This design was run with modified .lib files in place of the original ASAP7 PDK's. Gate delays, capacitances and power were changed (see the excerpt below), so these are not the results of the original ASAP7. The PDK's .lef, .gds and wire RC files are unchanged.

===== src/rtl/kf_cmu_pkg.sv =====
// Shared types and constants for the CMU result collection path.
package kf_cmu_pkg;

    localparam int DBL_WIDTH      = 64;
    localparam int NUM_CH_DEFAULT = 16;

    typedef enum logic [1:0] {
        IDLE    = 2'd0,
        COLLECT = 2'd1,
        DONE    = 2'd2
    } collect_state_t;

endpackage


===== src/rtl/kf_lowest_set.sv =====
// Combinational priority encoder: reports whether any bit is set and the index of the lowest one.
module kf_lowest_set #(
    parameter int N  = 16,
    parameter int IW = $clog2(N)
) (
    input  logic [N-1:0]  req,
    output logic          any,
    output logic [IW-1:0] idx
);

    always_comb begin
        any = |req;
        idx = '0;
        // Scan downward so the lowest set bit is the last one written.
        for (int i = N - 1; i >= 0; i--) begin
            if (req[i]) begin
                idx = IW'(i);
            end
        end
    end

endmodule


===== src/rtl/kf_cmu_result_collector.sv =====
// Buffers one result per CMU channel and serializes them onto a single valid/ready write port,
// tracking per-epoch completion and sticky protocol-error flags.
module kf_cmu_result_collector
    import kf_cmu_pkg::*;
#(
    parameter int NUM_CH = NUM_CH_DEFAULT,
    parameter int IDX_W  = $clog2(NUM_CH)
) (
    input  logic                        clk,
    input  logic                        rst_n,
    input  logic                        start,
    input  logic [NUM_CH-1:0]           ch_valid,
    input  logic [NUM_CH*DBL_WIDTH-1:0] ch_data,
    output logic                        wr_valid,
    input  logic                        wr_ready,
    output logic [IDX_W-1:0]            wr_idx,
    output logic [DBL_WIDTH-1:0]        wr_data,
    output logic                        busy,
    output logic                        done,
    output logic                        err_overflow,
    output logic                        err_dup,
    output logic                        err_early
);

    collect_state_t state_reg, state_next;

    logic [NUM_CH-1:0]    pending_reg, pending_next;
    logic [NUM_CH-1:0]    received_reg, received_next;
    logic [DBL_WIDTH-1:0] hold_mem [NUM_CH];

    logic                 slot_valid_reg;
    logic [IDX_W-1:0]     slot_idx_reg;
    logic [DBL_WIDTH-1:0] slot_data_reg;

    logic err_overflow_reg, err_overflow_next;
    logic err_dup_reg, err_dup_next;
    logic err_early_reg, err_early_next;

    logic              lo_any;
    logic [IDX_W-1:0]  lo_idx;
    logic              in_collect, accept, slot_free, load, start_ok;
    logic [NUM_CH-1:0] drain_mask, capture;

    kf_lowest_set #(
        .N  (NUM_CH),
        .IW (IDX_W)
    ) u_lowest (
        .req (pending_reg),
        .any (lo_any),
        .idx (lo_idx)
    );

    assign in_collect = (state_reg == COLLECT);
    assign accept     = slot_valid_reg & wr_ready;
    assign slot_free  = ~slot_valid_reg | accept;
    assign load       = slot_free & lo_any;
    assign drain_mask = load ? (NUM_CH'(1) << lo_idx) : '0;
    // A channel whose result is moving into the slot this cycle may accept a new one.
    assign capture    = in_collect ? (ch_valid & (~pending_reg | drain_mask)) : '0;
    assign start_ok   = start & ~in_collect;

    always_ff @(posedge clk or negedge rst_n) begin
        if (!rst_n) begin
            state_reg <= IDLE;
        end else begin
            state_reg <= state_next;
        end
    end

    always_comb begin
        state_next = state_reg;
        case (state_reg)
            IDLE, DONE: begin
                if (start) state_next = COLLECT;
            end
            COLLECT: begin
                if (&received_reg && !(|pending_reg) && slot_free) state_next = DONE;
            end
            default: state_next = IDLE;
        endcase
    end

    always_comb begin
        busy = 1'b0;
        done = 1'b0;
        case (state_reg)
            COLLECT: busy = 1'b1;
            DONE:    done = 1'b1;
            default: ;
        endcase
    end

    always_comb begin
        pending_next      = (pending_reg & ~drain_mask) | capture;
        received_next     = start_ok ? '0 : (received_reg | capture);
        err_overflow_next = (start_ok ? 1'b0 : err_overflow_reg)
                          | (in_collect & (|(ch_valid & pending_reg & ~drain_mask)));
        err_dup_next      = (start_ok ? 1'b0 : err_dup_reg) | (|(capture & received_reg));
        err_early_next    = (start_ok ? 1'b0 : err_early_reg) | (~in_collect & (|ch_valid));
    end

    always_ff @(posedge clk or negedge rst_n) begin
        if (!rst_n) begin
            pending_reg      <= '0;
            received_reg     <= '0;
            err_overflow_reg <= 1'b0;
            err_dup_reg      <= 1'b0;
            err_early_reg    <= 1'b0;
            slot_valid_reg   <= 1'b0;
            slot_idx_reg     <= '0;
            slot_data_reg    <= '0;
        end else begin
            pending_reg      <= pending_next;
            received_reg     <= received_next;
            err_overflow_reg <= err_overflow_next;
            err_dup_reg      <= err_dup_next;
            err_early_reg    <= err_early_next;
            if (load) begin
                slot_valid_reg <= 1'b1;
                slot_idx_reg   <= lo_idx;
                slot_data_reg  <= hold_mem[lo_idx];
            end else if (accept) begin
                slot_valid_reg <= 1'b0;
            end
        end
    end

    // Holding registers need no reset: their contents are only read while pending is set.
    always_ff @(posedge clk) begin
        for (int k = 0; k < NUM_CH; k++) begin
            if (capture[k]) begin
                hold_mem[k] <= ch_data[k*DBL_WIDTH +: DBL_WIDTH];
            end
        end
    end

    assign wr_valid     = slot_valid_reg;
    assign wr_idx       = slot_idx_reg;
    assign wr_data      = slot_data_reg;
    assign err_overflow = err_overflow_reg;
    assign err_dup      = err_dup_reg;
    assign err_early    = err_early_reg;

endmodule


===== config.mk =====
export PLATFORM = asap7
export DESIGN_NAME = kf_cmu_result_collector
export DESIGN_NICKNAME = d
export VERILOG_FILES = /design/src/rtl/kf_cmu_pkg.sv /design/src/rtl/kf_lowest_set.sv /design/src/rtl/kf_cmu_result_collector.sv
export SDC_FILE = /design/constraint.sdc
export NUM_CORES = 1
export LEC_CHECK = 0
export ABC_CLOCK_PERIOD_IN_PS = 570
export BUFFER_PORTS_ARGS = -buffer_cell BUFx2_ASAP7_75t_R
export CORE_MARGIN = 1.2
export CORE_UTILIZATION = 55
export CORNER = WC
export DETAILED_ROUTE_END_ITERATION = 10
export GPL_ROUTABILITY_DRIVEN = 1
export GPL_TIMING_DRIVEN = 0
export PLACE_DENSITY = 0.8
export SYNTH_ARGS = -nofsm -noshare
export SYNTH_HDL_FRONTEND = slang
export SYNTH_SLANG_ARGS = --single-unit
export WC_NLDM_LIB_FILES = /design/modified/asap7sc7p5t_AO_RVT_SS_nldm_211120.lib /design/modified/asap7sc7p5t_INVBUF_RVT_SS_nldm_220122.lib /design/modified/asap7sc7p5t_OA_RVT_SS_nldm_211120.lib /design/modified/asap7sc7p5t_SIMPLE_RVT_SS_nldm_211120.lib /design/modified/asap7sc7p5t_SEQ_RVT_SS_nldm_220123.lib

===== constraint.sdc =====
# times in ps, capacitances in fF
create_clock -name clk -period 570 [get_ports clk]
set_input_delay 142.5 -clock clk [delete_from_list [all_inputs] [get_ports clk]]
set_output_delay 142.5 -clock clk [all_outputs]
set_load 2 [all_outputs]

===== asap7_excerpts/config.mk =====
# Some lines of asap7/config.mk
# The design's config.mk overrides what is set with ?=.
export DONT_USE_CELLS          = *x1p*_ASAP7* *xp*_ASAP7*
export DONT_USE_CELLS          += SDF* ICG*
export PLACE_DENSITY ?= 0.60
export MIN_ROUTING_LAYER       ?= M2
export MIN_CLK_ROUTING_LAYER   ?= M4
export MAX_ROUTING_LAYER       ?= M7

===== asap7_excerpts/tech.lef =====
# Some lines of asap7/lef/asap7_tech_1x_201209.lef
LAYER M2
  TYPE ROUTING ;
  DIRECTION HORIZONTAL ;
  WIDTH 0.018 ;
  PITCH 0.045 0.036 ;
END M2
LAYER M3
  TYPE ROUTING ;
  DIRECTION VERTICAL ;
  PITCH 0.036 ;
  WIDTH 0.018 ;
END M3
LAYER M4
  TYPE ROUTING ;
  DIRECTION HORIZONTAL ;
  PITCH 0.048 ;
  WIDTH 0.024 ;
END M4
LAYER M5
  TYPE ROUTING ;
  DIRECTION VERTICAL ;
  PITCH 0.048 ;
  WIDTH 0.024 ;
END M5
LAYER M6
  TYPE ROUTING ;
  DIRECTION HORIZONTAL ;
  PITCH 0.064 ;
  WIDTH 0.032 ;
END M6
LAYER M7
  TYPE ROUTING ;
  DIRECTION VERTICAL ;
  PITCH 0.064 ;
  WIDTH 0.032 ;
  TYPE ROUTING ;
  DIRECTION VERTICAL ;
END M7
# Some lines of asap7/lef/asap7sc7p5t_28_R_1x_220121a.lef
SITE asap7sc7p5t
  CLASS CORE ;
  SIZE 0.054 BY 0.270 ;
END asap7sc7p5t

===== asap7_excerpts/setRC.tcl =====
# Some lines of asap7/setRC.tcl
# kohm/um and fF/um, for estimates until the routed wires are extracted.
set_layer_rc -layer M2 -resistance 4.62311E-02 -capacitance 1.84542E-01
set_layer_rc -layer M3 -resistance 3.63251E-02 -capacitance 1.53955E-01
set_layer_rc -layer M4 -resistance 2.03083E-02 -capacitance 1.89434E-01
set_layer_rc -layer M5 -resistance 1.93005E-02 -capacitance 1.71593E-01
set_layer_rc -layer M6 -resistance 1.18619E-02 -capacitance 1.76146E-01
set_layer_rc -layer M7 -resistance 1.25311E-02 -capacitance 1.47030E-01
set_wire_rc -signal -resistance 3.23151E-02 -capacitance 1.73323E-01
set_wire_rc -clock -resistance 5.13971E-02 -capacitance 1.44549E-01

===== asap7_excerpts/modified/cells.lib =====
/* Modified .lib (not the original ASAP7 values) */
/* Excerpt of the modified library that the flow read. Cells: for some kinds of gate, the type with
   the most instances after synthesis. It also covers part of the worst setup path after synthesis.
   Some of that path's arcs have their delay table, with only the index points near the path's slews
   and loads. Further tables are examples, with their first few index points only. All files have
   the units and conditions of the first. Other cells, attributes and tables are omitted. */
/* /design/modified/asap7sc7p5t_AO_RVT_SS_nldm_211120.lib (modified) */
library (asap7sc7p5t_AO_RVT_SS_nldm_211120) {
  delay_model : table_lookup;
  capacitive_load_unit (1,ff);
  leakage_power_unit : "1pW";
  time_unit : "1ps";
  voltage_unit : "1V";
  nom_voltage : 0.63;
  lu_table_template (delay_template_7x7_x1) {
    variable_1 : input_net_transition;
    variable_2 : total_output_net_capacitance;
  }
  power_lut_template (power_template_7x7_x1) {
    variable_1 : input_transition_time;
    variable_2 : total_output_net_capacitance;
  }
  cell (AO21x1_ASAP7_75t_R) {
    area : 0.08748;
    leakage_power () {
      value : 670.139;
    }
    pin (Y) {
      direction : output;
      function : "(A1 * A2) + (B)";
      timing () {
        related_pin : "A2";
        timing_sense : positive_unate;
        timing_type : combinational;
        cell_rise (delay_template_7x7_x1) {
          index_1 ("10, 20, 40");
          index_2 ("0.72, 1.44, 2.88");
          values ( \
            "24.6511, 29.6088, 38.7468", \
            "27.7633, 32.7106, 41.8653", \
            "33.0606, 38.0537, 47.1976" \
          );
        }
      }
      internal_power () {
        related_pin : "B";
        when : "(!A1 * !A2)";
        rise_power (power_template_7x7_x1) {
          index_1 ("5, 10, 20");
          index_2 ("0.72, 1.44");
          values ( \
            "0.113943, 0.117681", \
            "0.110642, 0.114525", \
            "0.104574, 0.108009" \
          );
        }
      }
    }
    pin (A1) {
      direction : input;
      capacitance : 0.421895;
    }
    pin (A2) {
      direction : input;
      capacitance : 0.433167;
    }
    pin (B) {
      direction : input;
      capacitance : 0.433896;
    }
  }
}
/* /design/modified/asap7sc7p5t_INVBUF_RVT_SS_nldm_220122.lib (modified) */
library (asap7sc7p5t_INVBUF_RVT_SS_nldm_211120) {
  lu_table_template (delay_template_7x7_x1) {
    variable_1 : input_net_transition;
    variable_2 : total_output_net_capacitance;
  }
  power_lut_template (power_template_7x7_x1) {
    variable_1 : input_transition_time;
    variable_2 : total_output_net_capacitance;
  }
  cell (BUFx2_ASAP7_75t_R) {
    area : 0.0729;
    leakage_power () {
      value : 1395.57;
    }
    pin (Y) {
      direction : output;
      function : "A";
      timing () {
        related_pin : "A";
        timing_sense : positive_unate;
        timing_type : combinational;
        cell_rise (delay_template_7x7_x1) {
          index_1 ("10, 20, 40, 80");
          index_2 ("1.44, 2.88, 5.76, 11.52, 23.04");
          values ( \
            "21.5694, 25.933, 33.7732, 49.1594, 79.408", \
            "24.5155, 28.8397, 36.7687, 52.0946, 82.4354", \
            "30.0956, 34.4366, 42.373, 57.6301, 87.9786", \
            "38.4527, 42.9159, 50.9563, 66.3209, 96.5698" \
          );
        }
      }
      internal_power () {
        related_pin : "A";
        rise_power (power_template_7x7_x1) {
          index_1 ("5, 10");
          index_2 ("1.44, 2.88");
          values ( \
            "0.156105, 0.163215", \
            "0.153947, 0.160819" \
          );
        }
      }
    }
    pin (A) {
      direction : input;
      capacitance : 0.440655;
    }
  }
  cell (INVx1_ASAP7_75t_R) {
    area : 0.04374;
    leakage_power () {
      value : 388.937;
    }
    pin (Y) {
      direction : output;
      function : "!A";
      timing () {
        related_pin : "A";
        timing_sense : negative_unate;
        timing_type : combinational;
        cell_rise (delay_template_7x7_x1) {
          index_1 ("5, 10, 20");
          index_2 ("0.72, 1.44, 2.88");
          values ( \
            "8.2469, 12.1373, 19.8193", \
            "9.71556, 13.6328, 21.3236", \
            "12.6243, 16.6239, 24.3319" \
          );
        }
      }
    }
    pin (A) {
      direction : input;
      capacitance : 0.607704;
    }
  }
}
/* /design/modified/asap7sc7p5t_OA_RVT_SS_nldm_211120.lib (modified) */
library (asap7sc7p5t_OA_RVT_SS_nldm_211120) {
  lu_table_template (delay_template_7x7_x1) {
    variable_1 : input_net_transition;
    variable_2 : total_output_net_capacitance;
  }
  cell (OA211x2_ASAP7_75t_R) {
    area : 0.11664;
    leakage_power () {
      value : 1257.04;
    }
    pin (Y) {
      direction : output;
      function : "(A1 * B * C) + (A2 * B * C)";
      timing () {
        related_pin : "A1";
        timing_sense : positive_unate;
        timing_type : combinational;
        cell_rise (delay_template_7x7_x1) {
          index_1 ("5, 10");
          index_2 ("1.44, 2.88");
          values ( \
            "32.5372, 38.1482", \
            "33.7304, 39.3277" \
          );
        }
      }
    }
    pin (A1) {
      direction : input;
      capacitance : 0.461568;
    }
    pin (A2) {
      direction : input;
      capacitance : 0.491031;
    }
    pin (B) {
      direction : input;
      capacitance : 0.372241;
    }
    pin (C) {
      direction : input;
      capacitance : 0.382659;
    }
  }
}
/* /design/modified/asap7sc7p5t_SIMPLE_RVT_SS_nldm_211120.lib (modified) */
library (asap7sc7p5t_SIMPLE_RVT_SS_nldm_211120) {
  lu_table_template (delay_template_7x7_x1) {
    variable_1 : input_net_transition;
    variable_2 : total_output_net_capacitance;
  }
  cell (AND2x2_ASAP7_75t_R) {
    area : 0.08748;
    leakage_power () {
      value : 1084.06;
    }
    pin (Y) {
      direction : output;
      function : "(A * B)";
      timing () {
        related_pin : "A";
        timing_sense : positive_unate;
        timing_type : combinational;
        cell_rise (delay_template_7x7_x1) {
          index_1 ("20, 40, 80");
          index_2 ("1.44, 2.88");
          values ( \
            "26.8771, 31.5752", \
            "30.9181, 35.5577", \
            "37.1661, 42.0154" \
          );
        }
      }
    }
    pin (A) {
      direction : input;
      capacitance : 0.384847;
    }
    pin (B) {
      direction : input;
      capacitance : 0.421734;
    }
  }
  cell (NAND2x1_ASAP7_75t_R) {
    area : 0.08748;
    leakage_power () {
      value : 407.96;
    }
    pin (Y) {
      direction : output;
      function : "(!A) + (!B)";
      timing () {
        related_pin : "A";
        timing_sense : negative_unate;
        timing_type : combinational;
        cell_rise (delay_template_7x7_x1) {
          index_1 ("5, 10");
          index_2 ("0.72, 1.44, 2.88");
          values ( \
            "15.2472, 20.0818, 29.5474", \
            "16.9219, 21.7981, 31.303" \
          );
        }
      }
    }
    pin (A) {
      direction : input;
      capacitance : 0.684425;
    }
    pin (B) {
      direction : input;
      capacitance : 0.684089;
    }
  }
  cell (NOR2x1_ASAP7_75t_R) {
    area : 0.08748;
    leakage_power () {
      value : 473.385;
    }
    pin (Y) {
      direction : output;
      function : "(!A * !B)";
      timing () {
        related_pin : "A";
        timing_sense : negative_unate;
        timing_type : combinational;
        cell_rise (delay_template_7x7_x1) {
          index_1 ("5, 10, 20");
          index_2 ("0.72, 1.44");
          values ( \
            "12.6897, 16.9213", \
            "14.1749, 18.4379", \
            "16.746, 21.0408" \
          );
        }
      }
    }
    pin (A) {
      direction : input;
      capacitance : 0.930803;
    }
    pin (B) {
      direction : input;
      capacitance : 0.946097;
    }
  }
  cell (OR2x2_ASAP7_75t_R) {
    area : 0.08748;
    pin (Y) {
      direction : output;
      function : "(A) + (B)";
      timing () {
        related_pin : "B";
        timing_sense : positive_unate;
        timing_type : combinational;
        cell_rise (delay_template_7x7_x1) {
          index_1 ("5, 10");
          index_2 ("1.44, 2.88, 5.76");
          values ( \
            "26.7092, 32.3455, 42.5603", \
            "28.6725, 34.2317, 44.5138" \
          );
        }
      }
    }
    pin (A) {
      direction : input;
      capacitance : 0.354776;
    }
    pin (B) {
      direction : input;
      capacitance : 0.365116;
    }
  }
  cell (OR3x1_ASAP7_75t_R) {
    area : 0.08748;
    leakage_power () {
      value : 817.183;
    }
    pin (Y) {
      direction : output;
      function : "(A) + (B) + (C)";
    }
    pin (A) {
      direction : input;
      capacitance : 0.411884;
    }
    pin (B) {
      direction : input;
      capacitance : 0.383177;
    }
    pin (C) {
      direction : input;
      capacitance : 0.383568;
    }
  }
  cell (TIEHIx1_ASAP7_75t_R) {
    area : 0.04374;
    leakage_power () {
      value : 0.451408;
    }
    pin (H) {
      direction : output;
      function : "1";
    }
  }
}
/* /design/modified/asap7sc7p5t_SEQ_RVT_SS_nldm_220123.lib (modified) */
library (asap7sc7p5t_SEQ_RVT_SS_nldm_220123) {
  lu_table_template (delay_template_7x7) {
    variable_1 : input_net_transition;
    variable_2 : total_output_net_capacitance;
  }
  power_lut_template (passive_power_template_7x1) {
    variable_1 : input_transition_time;
  }
  cell (DFFHQNx1_ASAP7_75t_R) {
    area : 0.2916;
    leakage_power () {
      value : 2077.84;
    }
    pin (QN) {
      direction : output;
      function : "IQN";
      timing () {
        related_pin : "CLK";
        timing_sense : non_unate;
        timing_type : rising_edge;
        cell_rise (delay_template_7x7) {
          index_1 ("5, 10");
          index_2 ("0.72, 1.44, 2.88");
          values ( \
            "66.8267, 74.2387, 86.3754", \
            "68.5795, 75.9864, 88.1289" \
          );
        }
      }
    }
    pin (CLK) {
      direction : input;
      capacitance : 0.343911;
      internal_power () {
        when : "(!D * !QN)";
        fall_power (passive_power_template_7x1) {
          index_1 ("5, 10, 20");
          values ( \
            "0.636336, 0.633371, 0.627594" \
          );
        }
      }
    }
    pin (D) {
      direction : input;
      capacitance : 0.404039;
    }
    ff (IQN,IQNN) {
      clocked_on : "CLK";
      next_state : "!D";
    }
  }
}

The following results are with the modified .lib, not the original.
=== Word-level counts from Yosys, hierarchy flattened ===
Memory sizes are Yosys's and may differ from the RTL's. A register that Yosys moved wholly into a read port is not among the register bits.
Index checks and enable logic that the tools add are counted.
Widths: inputs -> output; s select.

* Bitwise operators: 21
* Equality and inequality tests: 4
* Div/mod/pow operators: 0
* Multiply operators: 0
* Reduce and logical (&&, ||, !) cells: 13
* Mux-type cells: 61
* Order comparisons: 0
* Add/subtract/negate cells: 0
* Shifts and indexed selects: 1

{| class="wikitable"
|+ Operators by type and width
! operator !! number
|-
| $and 16x16->16 || 5
|-
| $mux 4 || 16
|-
| $reduce_or 16->1 || 4
|-
| $mux 16 || 3
|-
| $or 16x16->16 || 3
|-
| $mux 1 || 39
|-
| $not 16->16 || 2
|-
| $reduce_and 16->1 || 1
|-
| $shl 1x4->16 const A || 1
|-
| $and 1x1->1 || 5
|-
| $mux 2 || 2
|-
| $or 1x1->1 || 4
|-
| $pmux 2 s2 || 1
|-
| $eq 2x1->1 const B || 1
|-
| $eq 2x2->1 const B || 1
|-
| $logic_and 1x1->1 || 2
|-
| $logic_not 1->1 || 2
|-
| $logic_not 2->1 || 1
|-
| $ne 2x1->1 const B || 1
|-
| $ne 2x2->1 const B || 1
|-
| $not 1->1 || 2
|-
| $reduce_and 2->1 || 1
|-
| $reduce_bool 2->1 || 1
|-
| $reduce_or 2->1 || 1
|}

* Memory bits (writable): 1024
* Logic and storage cells: 109
* Memories: 1
* Register bits after elaboration: 42
* Output and inout bits: 74
* Latch bits: 0
* ROM bits: 0

{| class="wikitable"
|+ Memory list
! name !! words !! width !! read ports !! clocked after memory_dff !! wr ports !! line !! text
|-
| hold_mem || 16 || 64 || 1 || 1 || 16 || kf_cmu_result_collector.sv:29 || <nowiki>logic [DBL_WIDTH-1:0] hold_mem [NUM_CH];</nowiki>
|}

=== Depth between registers and ports, before layout ===
* Depth in word-level cells: 24
* Gate-level depth with buffers: 14

=== By module ===
From an unflattened synthesis, not the netlist that was laid out.

* Cell total of the unflattened synthesis: 6198
* Area total of the unflattened synthesis: 788.443 sq um

{| class="wikitable"
|+ Modules (own cells, without submodules)
! module !! area an instance (sq um) !! sequential area each (sq um) !! cells an instance !! instances
|-
| kf_cmu_result_collector || 785.206 || 338.781 || 6160 || 1
|-
| kf_lowest_set || 3.237 || 0.000 || 38 || 1
|}

=== Worst setup path before layout ===
OpenSTA, ideal clock, no wires.

* Path type: in2reg
* From: input wr_ready
* To: memory hold_mem[8][44]
* Arrival: 491.2 ps
* Stages: 11
* Required time: 543.9 ps
* Setup time: 26.1 ps
* Buffers on the path: 5
* Path slack: 52.7 ps
* Cells stage by stage: OR2x2 > BUFx2 > AND4x1 > AND2x2 > AO31x2 > AND3x1 > BUFx2 > BUFx2 > BUFx2 > AO21x1 > BUFx2

{| class="wikitable"
|+ RTL lines
! what !! line !! text
|-
| from (decl) || kf_cmu_result_collector.sv:15 || <nowiki>input logic wr_ready,</nowiki>
|-
| to (decl) || kf_cmu_result_collector.sv:29 ||
|}

=== The excerpt's cells in the synthesized netlist ===
{| class="wikitable"
|+ Cells by type
! cell type !! number !! total area (sq um)
|-
| BUFx2 || 1462 || 106.580
|-
| AO21x1 || 1241 || 108.563
|-
| DFFHQNx1 || 1024 || 298.598
|-
| NOR2x1 || 977 || 85.468
|-
| OR3x1 || 465 || 40.678
|-
| NAND2x1 || 347 || 30.356
|-
| AND2x2 || 325 || 28.431
|-
| INVx1 || 303 || 13.253
|-
| OA211x2 || 131 || 15.280
|-
| OR2x2 || 4 || 0.350
|-
| TIEHIx1 || 1 || 0.044
|-
| types not in the excerpt (25) || 724 || 106.915
|-
| all cells || 7004 || 834.515
|}

=== Worst setup path after synthesis, arc by arc ===
OpenSTA, ideal clock, no wires.

* Path type: in2reg
* Arrival at the input port: 142.5 ps

{| class="wikitable"
|+ Arc by arc
! cell type !! pins !! edge in and out !! slew at the input (ps) !! fanout !! output load (fF) !! arc delay (ps) !! output arrival (ps)
|-
| OR2x2 || B to Y || rise to rise || 0.0 || 1 || 0.44 || 20.8 || 163.3
|-
| BUFx2 || A to Y || rise to rise || 12.2 || 6 || 3.90 || 29.3 || 192.6
|-
| AND4x1 || C to Y || rise to rise || 27.4 || 5 || 2.39 || 50.7 || 243.4
|-
| AND2x2 || A to Y || rise to rise || 38.1 || 1 || 0.77 || 28.4 || 271.8
|-
| AO31x2 || A3 to Y || rise to rise || 12.3 || 3 || 2.27 || 33.9 || 305.7
|-
| AND3x1 || C to Y || rise to rise || 24.8 || 1 || 0.44 || 29.9 || 335.6
|-
| BUFx2 || A to Y || rise to rise || 13.9 || 3 || 1.32 || 22.4 || 358.0
|-
| BUFx2 || A to Y || rise to rise || 13.1 || 10 || 8.96 || 43.2 || 401.2
|-
| BUFx2 || A to Y || rise to rise || 56.3 || 10 || 4.33 || 41.9 || 443.1
|-
| AO21x1 || A2 to Y || rise to rise || 30.6 || 1 || 0.44 || 28.6 || 471.8
|-
| BUFx2 || A to Y || rise to rise || 13.3 || 1 || 0.40 || 19.4 || 491.2
|}

* Arrival: 491.2 ps
* Required time: 543.9 ps
* Path slack: 52.7 ps

The following results are with the modified .lib, not the original.
==> results.tsv <==
metric	value	unit
layout_common_cells	BUFx2 (2467), AO21x1 (1240), DFFHQNx1 (1024)	
grt_pass1_vias	58761	
num-fill-cells	8051	
final_common_cell	BUFx2	
comb_power_share	30.2	%
fin_crit_sh	100	%
max_freq	1.75	GHz
switching_share	21.4	%
setup_ws	-0.843	ps
grt_max_degree	42	
largest_reg_flops	1024	
core	0.00150	sq mm
critPathMaxFanout	10	
clock_skew	13.1	ps
drv_slew	0	
critPathLaunchType	register	
hold_class	input pin to asynchronous set/reset pin	
crit_type	register to register	
cts_root_buf	BUFx8	
clkPwrFrac	18.4	%
crit_chain	INVx1 -> AO21x1 -> OA21x2 -> OA31x2 -> AO31x2 -> AND3x1 -> BUFx2 -> BUFx4f -> BUFx6f -> NOR2x1 -> AO21x1 -> BUFx2	
portBuffers	1117	
postLayoutCellArea	971	sq um
postRouteAntennaNets	0	
avgSynthCellArea	0.119	sq um
pwr-share-seq	51.4	%
detail_route.wl_per_cell	3.15	um
cts.sinks	1130	
fp.dieW	41.4	um
cpPeakStageDelay	108	ps
clock_path_buffers	3	
totalWireLength	27600	um
cts_inserted_buffers	68	
fp.dieH	41.4	um
p_total	8.02	mW
insertion_delay	123	ps
violations	setup timing	
grt_pass1_wl	37700	um
layout_min_cycle_time	571	ps
clk_pin_slew_worst_paths	18	ps
tightest_slew	163	ps
tns	-1.32	ps
viasPerCell	7.60	
track_usage	18.6	%
crit_arrival	679	ps
status	finished with violations	
p_int	6.30	mW
peakVddDrop	4.21	mV
cap_violations	0	
dp.cells	8586	
cpMaxStageDelayCell	DFFASRHQNx1	
area_growth	16.3	%
slew_headroom	49.1	%
synthDistinctLibCells	36	
leakage	7630	nW
insertedDiodeCount	0	
r2r-start	pending_reg[12]	
cts-hold-fix-buffers	0	
final_layout_size_suffix_gt1_share	39.9	%
htreeDepth	3	
rsz0062_at_grt	true	
startpoint	pending_reg[12]	
drc	0	
synth-seq-area-share	40.6	%
fp-row-count	143	
die_area	0.00171	sq mm
initial_core_util	55.6	%
dpl_cell_area	932	sq um
synthesis.area	835	sq um
syn_inst	7004	
synth-seq-cells	1130	
final_util	64.7	%
ys_warn_count	1	
pwr_density_cell	8270	mW/mm^2
hold_slack	31.2	ps
via_count	66492	
largest_register	hold_mem	
rr_endpoint	hold_mem[8][34]	
post-place-ws	-102	ps
cts_tree	done	
cp-end-kind	register	
overflow	0	
reg2reg_depth	12	
initialDrtViolationCount	1439	
hold_viol	0	
routabilityCongestion	0.653	
rrSetupSlack	-0.8	ps
hpwlAfterDp	22600	um
setup_viol	2	
finalNetCount	9377	
crit_required	678	ps
dr.pass1.iters	6	
final_cell_count_no_fill	8745	
ioPinCount	1118	
power_switching	1.72	mW
final cells by class:
type | count | area, sq um | share of cell area, %
Tie cell | 106 | 4.64 | 0.478
Sequential cell | 1130 | 339 | 34.9
Tap cell | 358 | 10.4 | 1.08
Multi-Input combinational cell | 3988 | 364 | 37.5
Clock buffer | 102 | 26.9 | 2.77
Timing Repair Buffer | 1153 | 85.1 | 8.77
Clock inverter | 22 | 2.86 | 0.294
Inverter | 303 | 13.3 | 1.37
Buffer | 1583 | 124 | 12.8
cells by family (layout without fill, tap and decap cells):
group / after synthesis / after routing / share of synthesized area [%]
other: 1 / 106 / 0.00524
DFF: 1130 / 1130 / 40.6
and+or+nand+nor: 2424 / 2424 / 25.5
buffers and inverters: 1886 / 3163 / 15.8
AOI/OAI and AO/OA: 1563 / 1564 / 18.1
worst max path at each step:
stage / endpoint / slack (ps) / depth (start not counted)
after detailed placement: hold_mem[5][27] / -102 / 13
after floorplan: hold_mem[8][44] / 53 / 11
after CTS: hold_mem[13][46] / -12 / 12
final: hold_mem[8][34] / -0.8 / 12
after global placement: hold_mem[5][6] / -98 / 12
after global routing: wr_data[33] / -2 / 12
cell usage after synthesis:
| cell type | number | share of area [%] |
|---|---|---|
| AND2x2 | 325 | 3.4 |
| AND3x1 | 268 | 2.8 |
| AND4x1 | 13 | 0.16 |
| AND4x2 | 1 | 0.014 |
| AND5x1 | 3 | 0.042 |
| AO21x1 | 1241 | 13 |
| AO221x1 | 64 | 1.1 |
| AO22x1 | 7 | 0.11 |
| AO31x2 | 2 | 0.056 |
| AO32x1 | 3 | 0.042 |
| AOI21x1 | 11 | 0.15 |
| AOI22x1 | 64 | 1.1 |
| BUFx12f | 6 | 0.19 |
| BUFx2 | 1462 | 13 |
| BUFx3 | 107 | 1.1 |
| BUFx4f | 5 | 0.070 |
| BUFx6f | 3 | 0.052 |
| DFFASRHQNx1 | 106 | 4.8 |
| DFFHQNx1 | 1024 | 36 |
| INVx1 | 303 | 1.6 |
| NAND2x1 | 347 | 3.6 |
| NAND2x2 | 1 | 0.017 |
| NOR2x1 | 977 | 10 |
| NOR3x1 | 1 | 0.019 |
| OA211x2 | 131 | 1.8 |
| OA21x2 | 9 | 0.11 |
| OA22x2 | 2 | 0.035 |
| OA31x2 | 6 | 0.16 |
| OA33x2 | 1 | 0.017 |
| OAI21x1 | 14 | 0.20 |
| OAI22x1 | 8 | 0.14 |
| OR2x2 | 4 | 0.042 |
| OR3x1 | 465 | 4.9 |
| OR4x1 | 9 | 0.11 |
| OR5x1 | 10 | 0.14 |
| TIEHIx1 | 1 | 0.0052 |
timing repair:
item	4_1_cts	5_1_grt
setup endpoints to repair	870	731
setup buffers	12	20
pin swaps	5	18
gates resized for setup	99	150
gates cloned	0	3
metal layers:
metal,track usage (%),wire length [um],vias up
M1,-,-,24471
M6,0,12,4
M2,40.0,8100,34958
M4,8.20,5320,894
M3,37.1,12700,6150
M7,0,2,-
M5,5.70,1440,15
power groups by stage:
stage	Combinational, mW	Clock, mW	Sequential (mW)
detailed placement	2.36	0	4.18
global placement	2.34	0	4.17
CTS	2.39	1.47	4.12
global route	2.51	1.52	4.14
finish	2.42	1.48	4.12
floorplan	1.95	0	4.14
worst max-delay path: cells and delay by family, from the launching register on:
kind	cells	cell delay [ps]
AO/OA/AOI/OAI	5	217
buffers and inverters	5	155
flip-flops	1	108
AND/OR/NAND/NOR	2	65
Note: power is estimated with default switching activity, not from simulation.
